==> src/rtl/fwd_ctrl.sv <==
// Operand-forwarding and load-use hazard controller for the 5-stage pipeline.
// Tracks EX/MEM/WB destination info and drives the ALU operand mux selects and the stall line.
module fwd_ctrl #(
    parameter int REG_W = 5,
    parameter int CNT_W = 16
) (
    input  logic             clk,
    input  logic             rst_n,
    input  logic             id_valid,
    input  logic [REG_W-1:0] id_rs,
    input  logic [REG_W-1:0] id_rt,
    input  logic             id_uses_rt,
    input  logic [REG_W-1:0] id_rd,
    input  logic             id_reg_write,
    input  logic             id_mem_read,
    input  logic             flush,
    output logic [1:0]       fwd_a_sel,
    output logic [1:0]       fwd_b_sel,
    output logic             stall,
    output logic [CNT_W-1:0] stall_count
);

    localparam logic [1:0] SEL_RF  = 2'd0;
    localparam logic [1:0] SEL_MEM = 2'd1;
    localparam logic [1:0] SEL_WB  = 2'd2;

    localparam logic [CNT_W-1:0] CNT_MAX = {CNT_W{1'b1}};

    logic             ex_valid;
    logic             ex_reg_write;
    logic             ex_mem_read;
    logic [REG_W-1:0] ex_rd;
    logic [REG_W-1:0] ex_rs;
    logic [REG_W-1:0] ex_rt;
    logic             ex_uses_rt;

    logic             mem_valid;
    logic             mem_reg_write;
    logic [REG_W-1:0] mem_rd;

    logic             wb_valid;
    logic             wb_reg_write;
    logic [REG_W-1:0] wb_rd;

    logic             capture;
    logic             mem_hit_a;
    logic             wb_hit_a;
    logic             mem_hit_b;
    logic             wb_hit_b;
    logic             load_hit;

    // Register 0 is hardwired, so a stage writing it never produces a usable value.
    function automatic logic stage_writes(
        input logic             valid,
        input logic             reg_write,
        input logic [REG_W-1:0] rd,
        input logic [REG_W-1:0] r
    );
        return valid && reg_write && (rd == r) && (r != '0);
    endfunction

    always_comb begin
        mem_hit_a = stage_writes(mem_valid, mem_reg_write, mem_rd, ex_rs);
        wb_hit_a  = stage_writes(wb_valid,  wb_reg_write,  wb_rd,  ex_rs);
        mem_hit_b = stage_writes(mem_valid, mem_reg_write, mem_rd, ex_rt);
        wb_hit_b  = stage_writes(wb_valid,  wb_reg_write,  wb_rd,  ex_rt);
    end

    // MEM is checked first because it holds the youngest copy of the register.
    always_comb begin
        fwd_a_sel = SEL_RF;
        fwd_b_sel = SEL_RF;
        if (ex_valid) begin
            if (mem_hit_a) begin
                fwd_a_sel = SEL_MEM;
            end else if (wb_hit_a) begin
                fwd_a_sel = SEL_WB;
            end
            if (ex_uses_rt) begin
                if (mem_hit_b) begin
                    fwd_b_sel = SEL_MEM;
                end else if (wb_hit_b) begin
                    fwd_b_sel = SEL_WB;
                end
            end
        end
    end

    // A load in EX cannot forward until it reaches MEM/WB, so its dependent waits one cycle.
    always_comb begin
        load_hit = (ex_rd == id_rs) || (id_uses_rt && (ex_rd == id_rt));
        stall    = id_valid && !flush && ex_valid && ex_mem_read &&
                   (ex_rd != '0) && load_hit;
        capture  = id_valid && !stall && !flush;
    end

    always_ff @(posedge clk or negedge rst_n) begin
        if (!rst_n) begin
            ex_valid     <= 1'b0;
            ex_reg_write <= 1'b0;
            ex_mem_read  <= 1'b0;
            ex_rd        <= '0;
            ex_rs        <= '0;
            ex_rt        <= '0;
            ex_uses_rt   <= 1'b0;
        end else begin
            ex_valid <= capture;
            if (capture) begin
                ex_reg_write <= id_reg_write;
                ex_mem_read  <= id_mem_read;
                ex_rd        <= id_rd;
                ex_rs        <= id_rs;
                ex_rt        <= id_rt;
                ex_uses_rt   <= id_uses_rt;
            end
        end
    end

    always_ff @(posedge clk or negedge rst_n) begin
        if (!rst_n) begin
            mem_valid     <= 1'b0;
            mem_reg_write <= 1'b0;
            mem_rd        <= '0;
            wb_valid      <= 1'b0;
            wb_reg_write  <= 1'b0;
            wb_rd         <= '0;
        end else begin
            mem_valid     <= ex_valid;
            mem_reg_write <= ex_reg_write;
            mem_rd        <= ex_rd;
            wb_valid      <= mem_valid;
            wb_reg_write  <= mem_reg_write;
            wb_rd         <= mem_rd;
        end
    end

    always_ff @(posedge clk or negedge rst_n) begin
        if (!rst_n) begin
            stall_count <= '0;
        end else if (stall && (stall_count != CNT_MAX)) begin
            stall_count <= stall_count + CNT_W'(1);
        end
    end

endmodule

==> config.mk <==
export PLATFORM = asap7
export DESIGN_NAME = fwd_ctrl
export DESIGN_NICKNAME = d
export VERILOG_FILES = /design/src/rtl/fwd_ctrl.sv
export SDC_FILE = /design/constraint.sdc
export NUM_CORES = 1
export LEC_CHECK = 0
export ABC_CLOCK_PERIOD_IN_PS = 370
export BUFFER_PORTS_ARGS = -buffer_cell BUFx2_ASAP7_75t_R
export CAP_MARGIN = 5
export CELL_PAD_IN_SITES_DETAIL_PLACEMENT = 1
export CELL_PAD_IN_SITES_GLOBAL_PLACEMENT = 2
export CORE_UTILIZATION = 40
export CORNER = TC
export DETAILED_ROUTE_END_ITERATION = 16
export HOLD_SLACK_MARGIN = 15.0
export PLACE_DENSITY_LB_ADDON = 0.1
export SYNTH_ARGS = -nofsm -noshare
export SYNTH_HDL_FRONTEND = slang
export SYNTH_SLANG_ARGS = --single-unit
==> constraint.sdc <==
# times in ps, capacitances in fF
create_clock -name clk -period 370 [get_ports clk]
set_input_delay 0 -clock clk [delete_from_list [all_inputs] [get_ports clk]]
set_output_delay 0 -clock clk [all_outputs]
set_load 1 [all_outputs]
After elaboration in Yosys (flattened, before gate mapping)
Cells that the tools add are included.
{ "totals": {"register_bits": 49, "inputBits": 22, "out_inout_bits": 21, "elab_cells": 54} }
{ "op_classes": {"add_sub_neg": 1, "eq_ne": 7, "muxes": 7, "reduce_logical": 25} }
{ "ops": {"columns": ["operator", "count"], "rows": [
  ["$eq 5x5->1", 6],
  ["$logic_and 1x1->1", 19],
  ["$add 16x1->16 const B", 1],
  ["$ne 16x16->1 const B", 1],
  ["$reduce_bool 5->1", 3],
  ["$mux 2", 7],
  ["$logic_not 1->1", 2],
  ["$logic_or 1x1->1", 1]
]} }

Logic depth before layout (Yosys ltp)
Gate-level depths: netlist of the first run.
{ "logic_depth": {"word_depth": 9, "depth_mapped": 7, "depth_no_buf": 5} }

Least setup slack after synthesis of the first run
OpenSTA, ideal clock, no wires.
{ "synth_timing": {"kind": "register to register", "from": "register stall_count[0]", "to": "register stall_count[11]", "setup_time_ps": 25.2, "t_arrival_ps": 290.2, "required_ps": 344.8, "path_slack_ps": 54.5, "path_stages_with_launch": 7, "n_path_buf": 1, "synth_period_minus_slack_ps": 315.5, "path_cell_list": "DFFASRHQNx1 > OR5x1 > OR4x2 > NOR3x2 > BUFx6f > OR5x2 > XNOR2x1"} }
{ "synth_via": {"elab_chain_cells": 2, "word_cells_on_any_way": 3, "cone_classes": "add/sub: 1; eq/ne: 1; reduce/logical: 1"} }
{ "synth_lines": {"columns": ["item", "line_no", "source"], "rows": [
  ["from (decl)", "20", "output logic [CNT_W-1:0] stall_count"],
  ["from (signal assigned)", "141", "stall_count <= stall_count + CNT_W'(1);"],
  ["branches (longest 2 deep; another with $add 16x1->16)", null, null]
]} }
Several ways; the timed one is not identified.
A chain may end at the register's enable or synchronous reset.

Final worst setup path of the first run
{ "layout_timing": {"from": "register ex_rd[2]", "to": "register ex_rs[3]"} }
{ "layout_via": {"elab_chain_cells": 7, "word_cells_on_any_way": 10, "cone_classes": "eq/ne: 2; reduce/logical: 8"} }
{ "layout_lines": {"columns": ["item", "line_no", "source"], "rows": [
  ["from (decl)", "32", "logic [REG_W-1:0] ex_rd;"],
  ["from (signal assigned)", "111", "ex_rd <= id_rd;"],
  ["$eq 5x5->1", "91", "load_hit = (ex_rd == id_rs) || (id_uses_rt && (ex_rd == id_rt));"],
  ["$logic_and 1x1->1", "91", null],
  ["$logic_or 1x1->1", "91", null],
  ["$logic_and 1x1->1 (*)", "93", "(ex_rd != '0) && load_hit;"],
  ["$logic_not 1->1 (*)", "94", "capture = id_valid && !stall && !flush;"],
  ["$logic_and 1x1->1 (*) (2 in series)", "94", null],
  ["to (signal assigned)", "112", "ex_rs <= id_rs;"],
  ["to (decl)", "33", "logic [REG_W-1:0] ex_rs;"]
]} }
Mark *: on every way between the ends. The rest lies on a longest branch, timed or not.

==> flow_summary.ini, run 1 <==
[run_status]
status = finished clean

[timing]
hold_slack_ps = 16.9
period_minus_slack_ps = 341
fin_worst_skew_ps = 5.49
timing.setup.tns_ps = 0
setup_ws_ps = 29.4
worst-slew-pin-transition_ps = 229
setup_viol = 0
hold_viol = 0
maxSlewHeadroom = 0.283
rsz0062_at_grt = no
max_freq_ghz = 2.94
finalMaxSlewViolations = 0
period_share = 0.920

[clock_network]
clk_latency_ps = 56
cts_max_level = 2
cts_buffer_depth = 2
clock-root-buffer = BUFx2
cts_sinks = 49
path_clk_slew_ps = 41
cts_tree = built
cts_buffers = 5

[route]
drc = 0
vias = 2631
wire_per_inst_um = 1.74
first_iter_violations = 44
via_per_inst = 5.83
ant_nets = 0
wl_um = 783
firstDrtPassIters = 3

[critical_path]
cp-end-kind = flop
critical_path_class = reg2reg
worst-path-max-fanout = 25
crit_path_top_delay_cell = DFFASRHQNx1
r2r_slack_ps = 29
critPathMaxStageDelay_ps = 85
worst-path-buf-inv = 1
r2r_cells = 6
crit_arrival_ps = 380
worstReg2RegStart = ex_rd[2]$_DFFE_PN0P_
cp_top_family = compound AO/OA/AOI/OAI gates
worstPathCellList = XNOR2x2 -> OR5x1 -> OA21x2 -> OAI21x1 -> BUFx6f -> AO21x1
cp.required_ps = 409
rr_endpoint = ex_rs[3]$_DFFE_PN0P_
crit_path_start_kind = flop

[placement]
place_inst = 403
port_buffers = 42
dp_hpwl_um = 593
gp_congestion = 0.535
place_worst_setup_slack_ps = 35.6

[die]
dieWidth_um = 11.8
fp.coreArea_um2 = 95.0
chipHeight_um = 11.8
row_count = 36
initial_core_util = 0.407
die_area_um2 = 140
ioPinCount = 43

[global_route]
grt_max_degree = 50
grt_pass1_vias = 2753
grt_overflow = 0
grt_first_pass_wirelength_um = 1280
groute.usage.overall = 0.0721

[power_and_ir_drop]
ir_drop_v = 0.00157
fin_total_pwr_w = 0.000294
p_per_area_nw_per_um2 = 5990
p_leak_nw = 32.7

[yosys]
yosysWarnings = 1
synth_area_um2 = 38.7
synthTopCellsByArea = DFFASRHQNx1 (48%), XNOR2x2 (7.0%), XOR2x2 (6.2%)
synth_top_area_share = 0.480
synth.distinct_cells = 28
synth_largest_area_cell = DFFASRHQNx1
ys_ff_latch = 49
syn_avg_cell_area_um2 = 0.157
synth_cells = 247
yosysSeqAreaShare = 0.480

[run]
cap_viol_max_count = 0

[layout]
fin_cells = 451
layout_commonest_cell = BUFx2
antenna-diode-count = 0
layout_common_cells = BUFx2 (89), INVx1 (49), DFFASRHQNx1 (49), TIEHIx1 (49)
drive_above_1_share = 0.396
syn_to_final_growth_pct = 26.7
layout.nets = 401

[worst_hold_path]
hold_depth = 5
min_to = stall_count[12]$_DFFE_PN0P_
worstHoldPathType = in2reg
hp-start = flush
-- kinds of logic after synthesis --
logic type,Yosys count,synth area share
buf+inv,60,0.0818
simple gates,54,0.148
flops,49,0.480
xor+xnor,42,0.178
compound gates,41,0.111
other cells,1,0.00113
-- layer usage --
metal / vias to the layer above / GRT usage / wire, um
M1: 1029 / - / -
M2: 1476 / 0.146 / 284
M3: 96 / 0.165 / 433
M4: 30 / 0.0169 / 38
M5: 0 / 0.0205 / 27
M6: 0 / 0 / 0
M7: - / 0 / 0
-- metrics by stage --
stage	util	instance area (um^2)
after CTS	0.515	49.0
after floorplan	-	40.8
after global placement	0.478	45.4
after global routing	0.516	49.0
final	0.516	49.0
after detailed placement	0.478	45.4
-- where the power goes --
group	switching (W)	internal, W	leakage (nW)
logic	0.0000317	0.0000473	24.1
registers	0.0000165	0.000127	7.90
clock network	0.0000451	0.0000256	0.648
total	0.0000934	0.000200	32.7
-- worst max path at each step --
| stage | start | endpoint | slack, ps | cells after the start |
|---|---|---|---|---|
| finish | ex_rd[2]$_DFFE_PN0P_ | ex_rs[3]$_DFFE_PN0P_ | 29 | 6 |
| global route | ex_rd[2]$_DFFE_PN0P_ | ex_rs[4]$_DFFE_PN0P_ | 15 | 6 |
| CTS | ex_rd[2]$_DFFE_PN0P_ | ex_rt[3]$_DFFE_PN0P_ | 28 | 6 |
| detailed placement | ex_rd[2]$_DFFE_PN0P_ | ex_uses_rt$_DFFE_PN0P_ | 36 | 6 |
| global placement | stall_count[0]$_DFFE_PN0P_ | stall_count[11]$_DFFE_PN0P_ | 38 | 5 |
| floorplan | stall_count[0]$_DFFE_PN0P_ | stall_count[11]$_DFFE_PN0P_ | 55 | 6 |
-- Yosys cell counts, drive strengths merged --
cell type	instances
XOR2	15
AO21	17
AND5	3
NOR3	2
OAI21	1
AOI21	1
OR4	18
AND3	1
DFFASRHQN	49
TIEHI	1
AND4	1
AO221	1
XNOR2	27
BUF	11
OA211	17
NAND2	3
INV	49
NOR2	5
OR3	9
OA21	3
OR5	12
AO22	1
-- sequential cells by signal, summed over array words and instances (netlist names) --
signal,cells
ex_rd,5
mem_valid,1
wb_reg_write,1
wb_rd,5
wb_valid,1
mem_rd,5
ex_reg_write,1
stall_count,16
ex_rt,5
ex_rs,5
ex_valid,1
ex_uses_rt,1
ex_mem_read,1
mem_reg_write,1
-- worst register-to-register path: cells and delay by family, from the launching register on --
family | cells | stage delay, ps
AO/OA/AOI/OAI | 3 | 121
flip-flops | 1 | 85
AND/OR/NAND/NOR | 1 | 44
XOR/XNOR | 1 | 43
buffers and inverters | 1 | 33
-- what timing repair did --
action	4_1_cts	5_1_grt
hold endpoints to repair	67	3
setup endpoints to repair	0	0
resized for setup	0	0
hold buffers	40	1
setup buffers	0	0
-- cell type report --
cell class              instances  area [um^2]
inverters                      49         2.14
multi-input cells             137         16.9
well taps                      72         2.10
flip-flops and latches         49         18.6
repair buffers                 88         6.55
fillers                       665         46.0
clock buffers                   7        0.612
tie cells                      49         2.14
Power figures use the tool's default switching activity.
==> run 2: changes to the inputs <==
==> constraint.sdc (replaced) <==
# times in ps, capacitances in fF
create_clock -name clk -period 370 [get_ports clk]
set_input_delay 37 -clock clk [delete_from_list [all_inputs] [get_ports clk]]
set_output_delay 37 -clock clk [all_outputs]
set_load 1 [all_outputs]
==> run 2 against run 1 <==
  * Count of clock-buffer cells in the layout grew 1
  * Non-clock buffer count is 34 lower
  * Via count fell by 5.4%
  * Final area shrank 4.2%
  * First-iteration DRC count is 39% higher
  * Register-to-register slack better by 10 ps
  * Combinational power decreased by 3.9%
  * Sequential cell count unchanged
  * Critical path type is now reg2out
==> flow_summary.ini, run 2 (synthesized netlist as in run 1, its figures left out) <==
[route]
ant_nets = 0
drc = 0
wl_um = 764
wire_per_inst_um = 1.82
via_per_inst = 5.94
firstDrtPassIters = 4
vias = 2489
first_iter_violations = 61

[critical_path]
crit_path_top_delay_cell = DFFASRHQNx1
worstReg2RegStart = ex_rd[2]$_DFFE_PN0P_
cp_top_family = simple AND/OR/NAND/NOR gates
r2r_cells = 6
crit_path_start_kind = flop
cp.required_ps = 333
cp-end-kind = primary output
critPathMaxStageDelay_ps = 82
worst-path-buf-inv = 2
critical_path_class = reg2out
worstPathCellList = XOR2x2 -> OR5x1 -> OR4x1 -> OR3x1 -> INVx1 -> BUFx2
crit_arrival_ps = 320
r2r_slack_ps = 40
rr_endpoint = stall_count[3]$_DFFE_PN0P_
worst-path-max-fanout = 4

[global_route]
grt_max_degree = 50
grt_pass1_vias = 2498
groute.usage.overall = 0.0688
grt_first_pass_wirelength_um = 1230
grt_overflow = 0

[timing]
hold_viol = 0
finalMaxSlewViolations = 0
fin_worst_skew_ps = 7.00
rsz0062_at_grt = no
worst-slew-pin-transition_ps = 229
maxSlewHeadroom = 0.285
timing.setup.tns_ps = 0
period_share = 0.965
period_minus_slack_ps = 357
hold_slack_ps = 12.2
max_freq_ghz = 2.80
setup_viol = 0

[die]
row_count = 36
chipHeight_um = 11.8
die_area_um2 = 140
initial_core_util = 0.407
fp.coreArea_um2 = 95.0
ioPinCount = 43
dieWidth_um = 11.8

[placement]
placed_cell_area_um2 = 45.5
place_inst = 404
port_buffers = 42
gp_congestion = 0.527
dp_hpwl_um = 575

[layout]
layout_common_cells = BUFx2 (50), INVx1 (49), DFFASRHQNx1 (49), TIEHIx1 (49)
multi_input_area_um2 = 17.0
layout.nets = 368
largest_register_ffs = 16
fin_cells = 419
fin_area_um2 = 47.0
antenna-diode-count = 0
max_flop_register = stall_count
drive_above_1_share = 0.340
layout_commonest_cell = BUFx2
syn_to_final_growth_pct = 21.4
nFillCells = 658
final-seq-area_um2 = 18.6

[run]
cap_viol_max_count = 0

[power_and_ir_drop]
p_leak_nw = 31.1
fin_total_pwr_w = 0.000307
p_per_area_nw_per_um2 = 6530
ir_drop_v = 0.00180

[clock_network]
cts_tree = built
cts_buffer_depth = 2
cts_buffers = 5
cts_sinks = 49
path_clk_slew_ps = 43
clock-root-buffer = BUFx2
cts_max_level = 2
clk_latency_ps = 57

[worst_hold_path]
worstHoldPathType = in2async

[run_status]
status = finished clean
-- run 2: cell types whose count changed in the layout (fill, tap and decap cells not counted) --
cell    change
BUFx2      -39
BUFx3       +4
BUFx10      +2
BUFx4f      +1
BUFx8       -1
OA21x2      +1
-- run 2: layout make-up --
cell class / count / area share
multi-input cells: 138 / 0.362
repair buffers: 54 / 0.0887
flip-flops and latches: 49 / 0.395
inverters: 49 / 0.0456
tie cells: 49 / 0.0456
well taps: 72 / 0.0447
clock buffers: 8 / 0.0180
-- run 2: worst register-to-register path, stage by stage (launching register included) --
cell	delay (ps)
DFFASRHQNx1	84
AND5x1	41
OR5x1	59
BUFx3	35
OR4x1	43
OR3x1	34
XNOR2x1	14
-- run 2: power breakdown --
part | switching, W | total (W) | internal [W]
combinational | 0.0000310 | 0.0000759 | 0.0000448
clock | 0.0000483 | 0.0000874 | 0.0000391
sequential | 0.0000162 | 0.000143 | 0.000127
-- run 2: worst max path at each step --
stage                                          start                     endpoint  slack [ps]  cells past startpoint
after floorplan           stall_count[0]$_DFFE_PN0P_  stall_count[11]$_DFFE_PN0P_          55                      6
after global placement          ex_rd[2]$_DFFE_PN0P_  stall_count[11]$_DFFE_PN0P_          41                      6
after detailed placement        ex_rd[2]$_DFFE_PN0P_  stall_count[11]$_DFFE_PN0P_          35                      6
after CTS                       ex_rt[0]$_DFFE_PN0P_                 fwd_b_sel[0]           6                      6
after global routing            ex_rt[1]$_DFFE_PN0P_                 fwd_b_sel[0]           1                      6
final                           ex_rt[1]$_DFFE_PN0P_                 fwd_b_sel[0]          13                      6
-- run 2: stage by stage --
step	util	worst slack [ps]
floorplan	-	54.5
global placement	0.479	40.8
detailed placement	0.479	35.5
CTS	0.490	5.70
global route	0.495	1.01
finish	0.495	12.9
-- run 2: metal layers --
layer | global-route usage | part of all wire | up-vias | wire [um]
M7 | 0 | 0 | - | 0
M6 | 0 | 0 | 0 | 0
M5 | 0.0199 | 0.037 | 0 | 28
M4 | 0.0192 | 0.048 | 28 | 37
M3 | 0.143 | 0.52 | 97 | 396
M2 | 0.153 | 0.40 | 1398 | 302
M1 | - | - | 966 | -
-- run 2: timing repair --
action                                 in CTS  in global routing
setup endpoints to repair                   1                  2
gates cloned                                0                  1
hold buffers                                2                  0
pin swaps                                   0                  1
endpoints found under the hold margin       2                  0
resized for setup                           0                  1
setup buffers                               1                  4
==> run 3: changes to the inputs <==
ABC_AREA = 1   (was unset)
CORE_UTILIZATION = 41   (was 40)
GPL_TIMING_DRIVEN = 0   (was unset)
==> run 3 against run 2 <==
  * Synthesized cell count increased by 11%
  * Sequential power increased by 6%
  * Register-to-register slack worse by 5 ps
  * Combinational power increased by 20%
  * Fmax is 1.2% higher
  * Sequential cell count is the same
  * First-iteration DRC count is 46% lower
  * Final area is 16% higher
  * Worst setup slack better by 4.3 ps
  * Global-route usage is 0.094 points higher
  * Clock power shrank 11%
  * Die area increased by 9.4%
  * Critical path type unchanged
  * Highest routed layer unchanged
==> flow_summary.ini, run 3 <==
[timing]
hold_viol = 0
period_share = 0.953
maxSlewHeadroom = 0.287
period_minus_slack_ps = 353
max_freq_ghz = 2.83
timing.setup.tns_ps = 0
worst-slew-pin-transition_ps = 228
finalMaxSlewViolations = 0
rsz0062_at_grt = no
setup_viol = 0
fin_worst_skew_ps = 5.89
hold_slack_ps = 11.7

[layout]
largest_register_ffs = 16
antenna-diode-count = 0
syn_to_final_growth_pct = 23.7
max_flop_register = stall_count
layout_commonest_cell = BUFx2
layout_common_cells = BUFx2 (82), DFFASRHQNx1 (49), TIEHIx1 (49)
layout.nets = 427
drive_above_1_share = 0.350

[global_route]
grtUsagem4 = 0.0216
busiest_layer = M3
grt_first_pass_wirelength_um = 1330
grt_pass1_vias = 2866
grt_overflow = 0
grt_max_degree = 50
m2_usage = 0.132
groute.usage.overall = 0.0697
use_m3 = 0.160

[route]
wl_m3_um = 456
m4_wirelength_um = 43
wire_per_inst_um = 1.72
wl_um = 831
via_per_inst = 5.75
firstDrtPassIters = 4
ant_nets = 0
wl_m2_um = 294
drc = 0
vias = 2773
first_iter_violations = 33

[critical_path]
crit_arrival_ps = 316
cp-end-kind = primary output
crit_path_start_kind = flop
r2r_slack_ps = 35
critical_path_class = reg2out
worst-path-max-fanout = 10
cp.required_ps = 333

[power_and_ir_drop]
ir_drop_v = 0.00197
switchingPower_w = 0.000115
p_int_w = 0.000206
pwr-share-seq = 0.473
p_comb_frac = 0.284
p_per_area_nw_per_um2 = 5870
p_clk_frac = 0.243
p_leak_nw = 37.0
p_sw_frac = 0.358

[yosys]
synth_largest_area_cell = DFFASRHQNx1
synth_top_area_share = 0.421
synth_ff_type = DFFASRHQNx1
syn_avg_cell_area_um2 = 0.161
synthTopCellsByArea = DFFASRHQNx1 (42%), OAI21x1 (11%), XOR2x2 (10%)
synth_async_sr_flop_share = 1.00
yosysWarnings = 1
yosysMostFrequentCell = DFFASRHQNx1
synth_area_um2 = 44.1
synthTopCellsByCount = DFFASRHQNx1 (49), OAI21x1 (40), INVx1 (32)
synth.distinct_cells = 28
ys_ff_latch = 49
synth_cells = 275
yosysSeqAreaShare = 0.421

[die]
chipHeight_um = 12.4
initial_core_util = 0.417
row_count = 38
dieWidth_um = 12.4
ioPinCount = 43
die_area_um2 = 153
fp.coreArea_um2 = 106

[clock_network]
path_clk_slew_ps = 46
cts_buffer_depth = 2
cts_sinks = 49
cts_setup_buffers = 0
cts_buffers = 5
clock-root-buffer = BUFx2
cts_max_level = 2
clk_latency_ps = 59
cts_tree = built

[run_status]
status = finished clean

[placement]
dp_hpwl_um = 615
gp_congestion = 0.553
port_buffers = 42

[run]
cap_viol_max_count = 0

[worst_hold_path]
worstHoldPathType = in2async
run 3: cell types whose count changed after synthesis, moves of 10 or more:
cell	delta
OAI21x1	+39
NAND3x1	+20
NOR2x1	+20
INVx1	-17
OA211x2	-17
AO21x1	-14
OR4x1	-14
NAND2x1	+13
XOR2x2	+13
XNOR2x1	-10
run 3: cell families (layout without fill, tap and decap cells):
group	Yosys count	count (layout)	synth area share
simple gates	98	98	0.264
compound gates	50	50	0.131
flops	49	49	0.421
buf+inv	41	124	0.0525
xor+xnor	36	36	0.131
other cells	1	49	0.000991
run 3: power groups by stage:
| stage | Combinational [W] | Clock, W | Sequential (W) |
|---|---|---|---|
| finish | 0.0000912 | 0.0000779 | 0.000152 |
| global route | 0.0000959 | 0.0000836 | 0.000154 |
| CTS | 0.0000915 | 0.0000793 | 0.000152 |
| detailed placement | 0.0000857 | 0 | 0.000157 |
| global placement | 0.0000849 | 0 | 0.000156 |
| floorplan | 0.0000695 | 0 | 0.000153 |
run 3: cell type report:
type | count | area, um^2
plain buffers | 8 | 0.846
clock buffers | 6 | 0.539
clock inverters | 2 | 0.160
fillers | 742 | 51.2
inverters | 33 | 1.47
multi-input cells | 184 | 23.2
flip-flops and latches | 49 | 18.6
well taps | 76 | 2.22
tie cells | 49 | 2.14
repair buffers | 75 | 5.47
run 3: final timing paths:
path | start | endpoint | depth (start not counted)
worst max register to register | stall_count[0]$_DFFE_PN0P_ | stall_count[10]$_DFFE_PN0P_ | 8
worst min-delay path | rst_n | wb_reg_write$_DFF_PN0_ | 1
min in group clk | id_rs[0] | ex_rs[0]$_DFFE_PN0P_ | 4
worst min register to register | mem_valid$_DFF_PN0_ | wb_valid$_DFF_PN0_ | 1
max in group asynchronous | rst_n | stall_count[8]$_DFFE_PN0P_ | 1
worst max-delay path | ex_rd[3]$_DFFE_PN0P_ | stall | 7
run 3: through the flow:
step	area [um^2]	total power [W]	setup WS, ps	std cells	util
2_1_floorplan	46.2	0.000222	63.9	323	-
3_3_place_gp	51.5	0.000241	35.8	441	0.487
3_5_place_dp	51.5	0.000242	36.8	441	0.487
4_1_cts	54.6	0.000323	13.5	481	0.516
5_1_grt	54.6	0.000333	1.29	482	0.516
6_report	54.6	0.000321	17.3	482	0.516
run 3: per-layer routing:
metal  share of wire  vias to the layer above
M2              0.35                     1561
M1                 -                     1100
M3              0.55                       78
M4             0.052                       34
M5             0.043                        0
M6                 0                        0
M7                 0                        -
run 3: worst max-delay path: stages (launching register included):
cell         delay, ps
DFFASRHQNx1         92
XOR2x2              41
NAND2x1             14
NOR3x1              16
OAI21x1             17
BUFx6f              24
INVx3               21
BUFx2               27
run 3: timing repair:
item / in CTS / in global routing
hold buffers: 32 / 1
setup endpoints to repair: 0 / 0
gates resized for setup: 0 / 0
hold endpoints to repair: 18 / 1
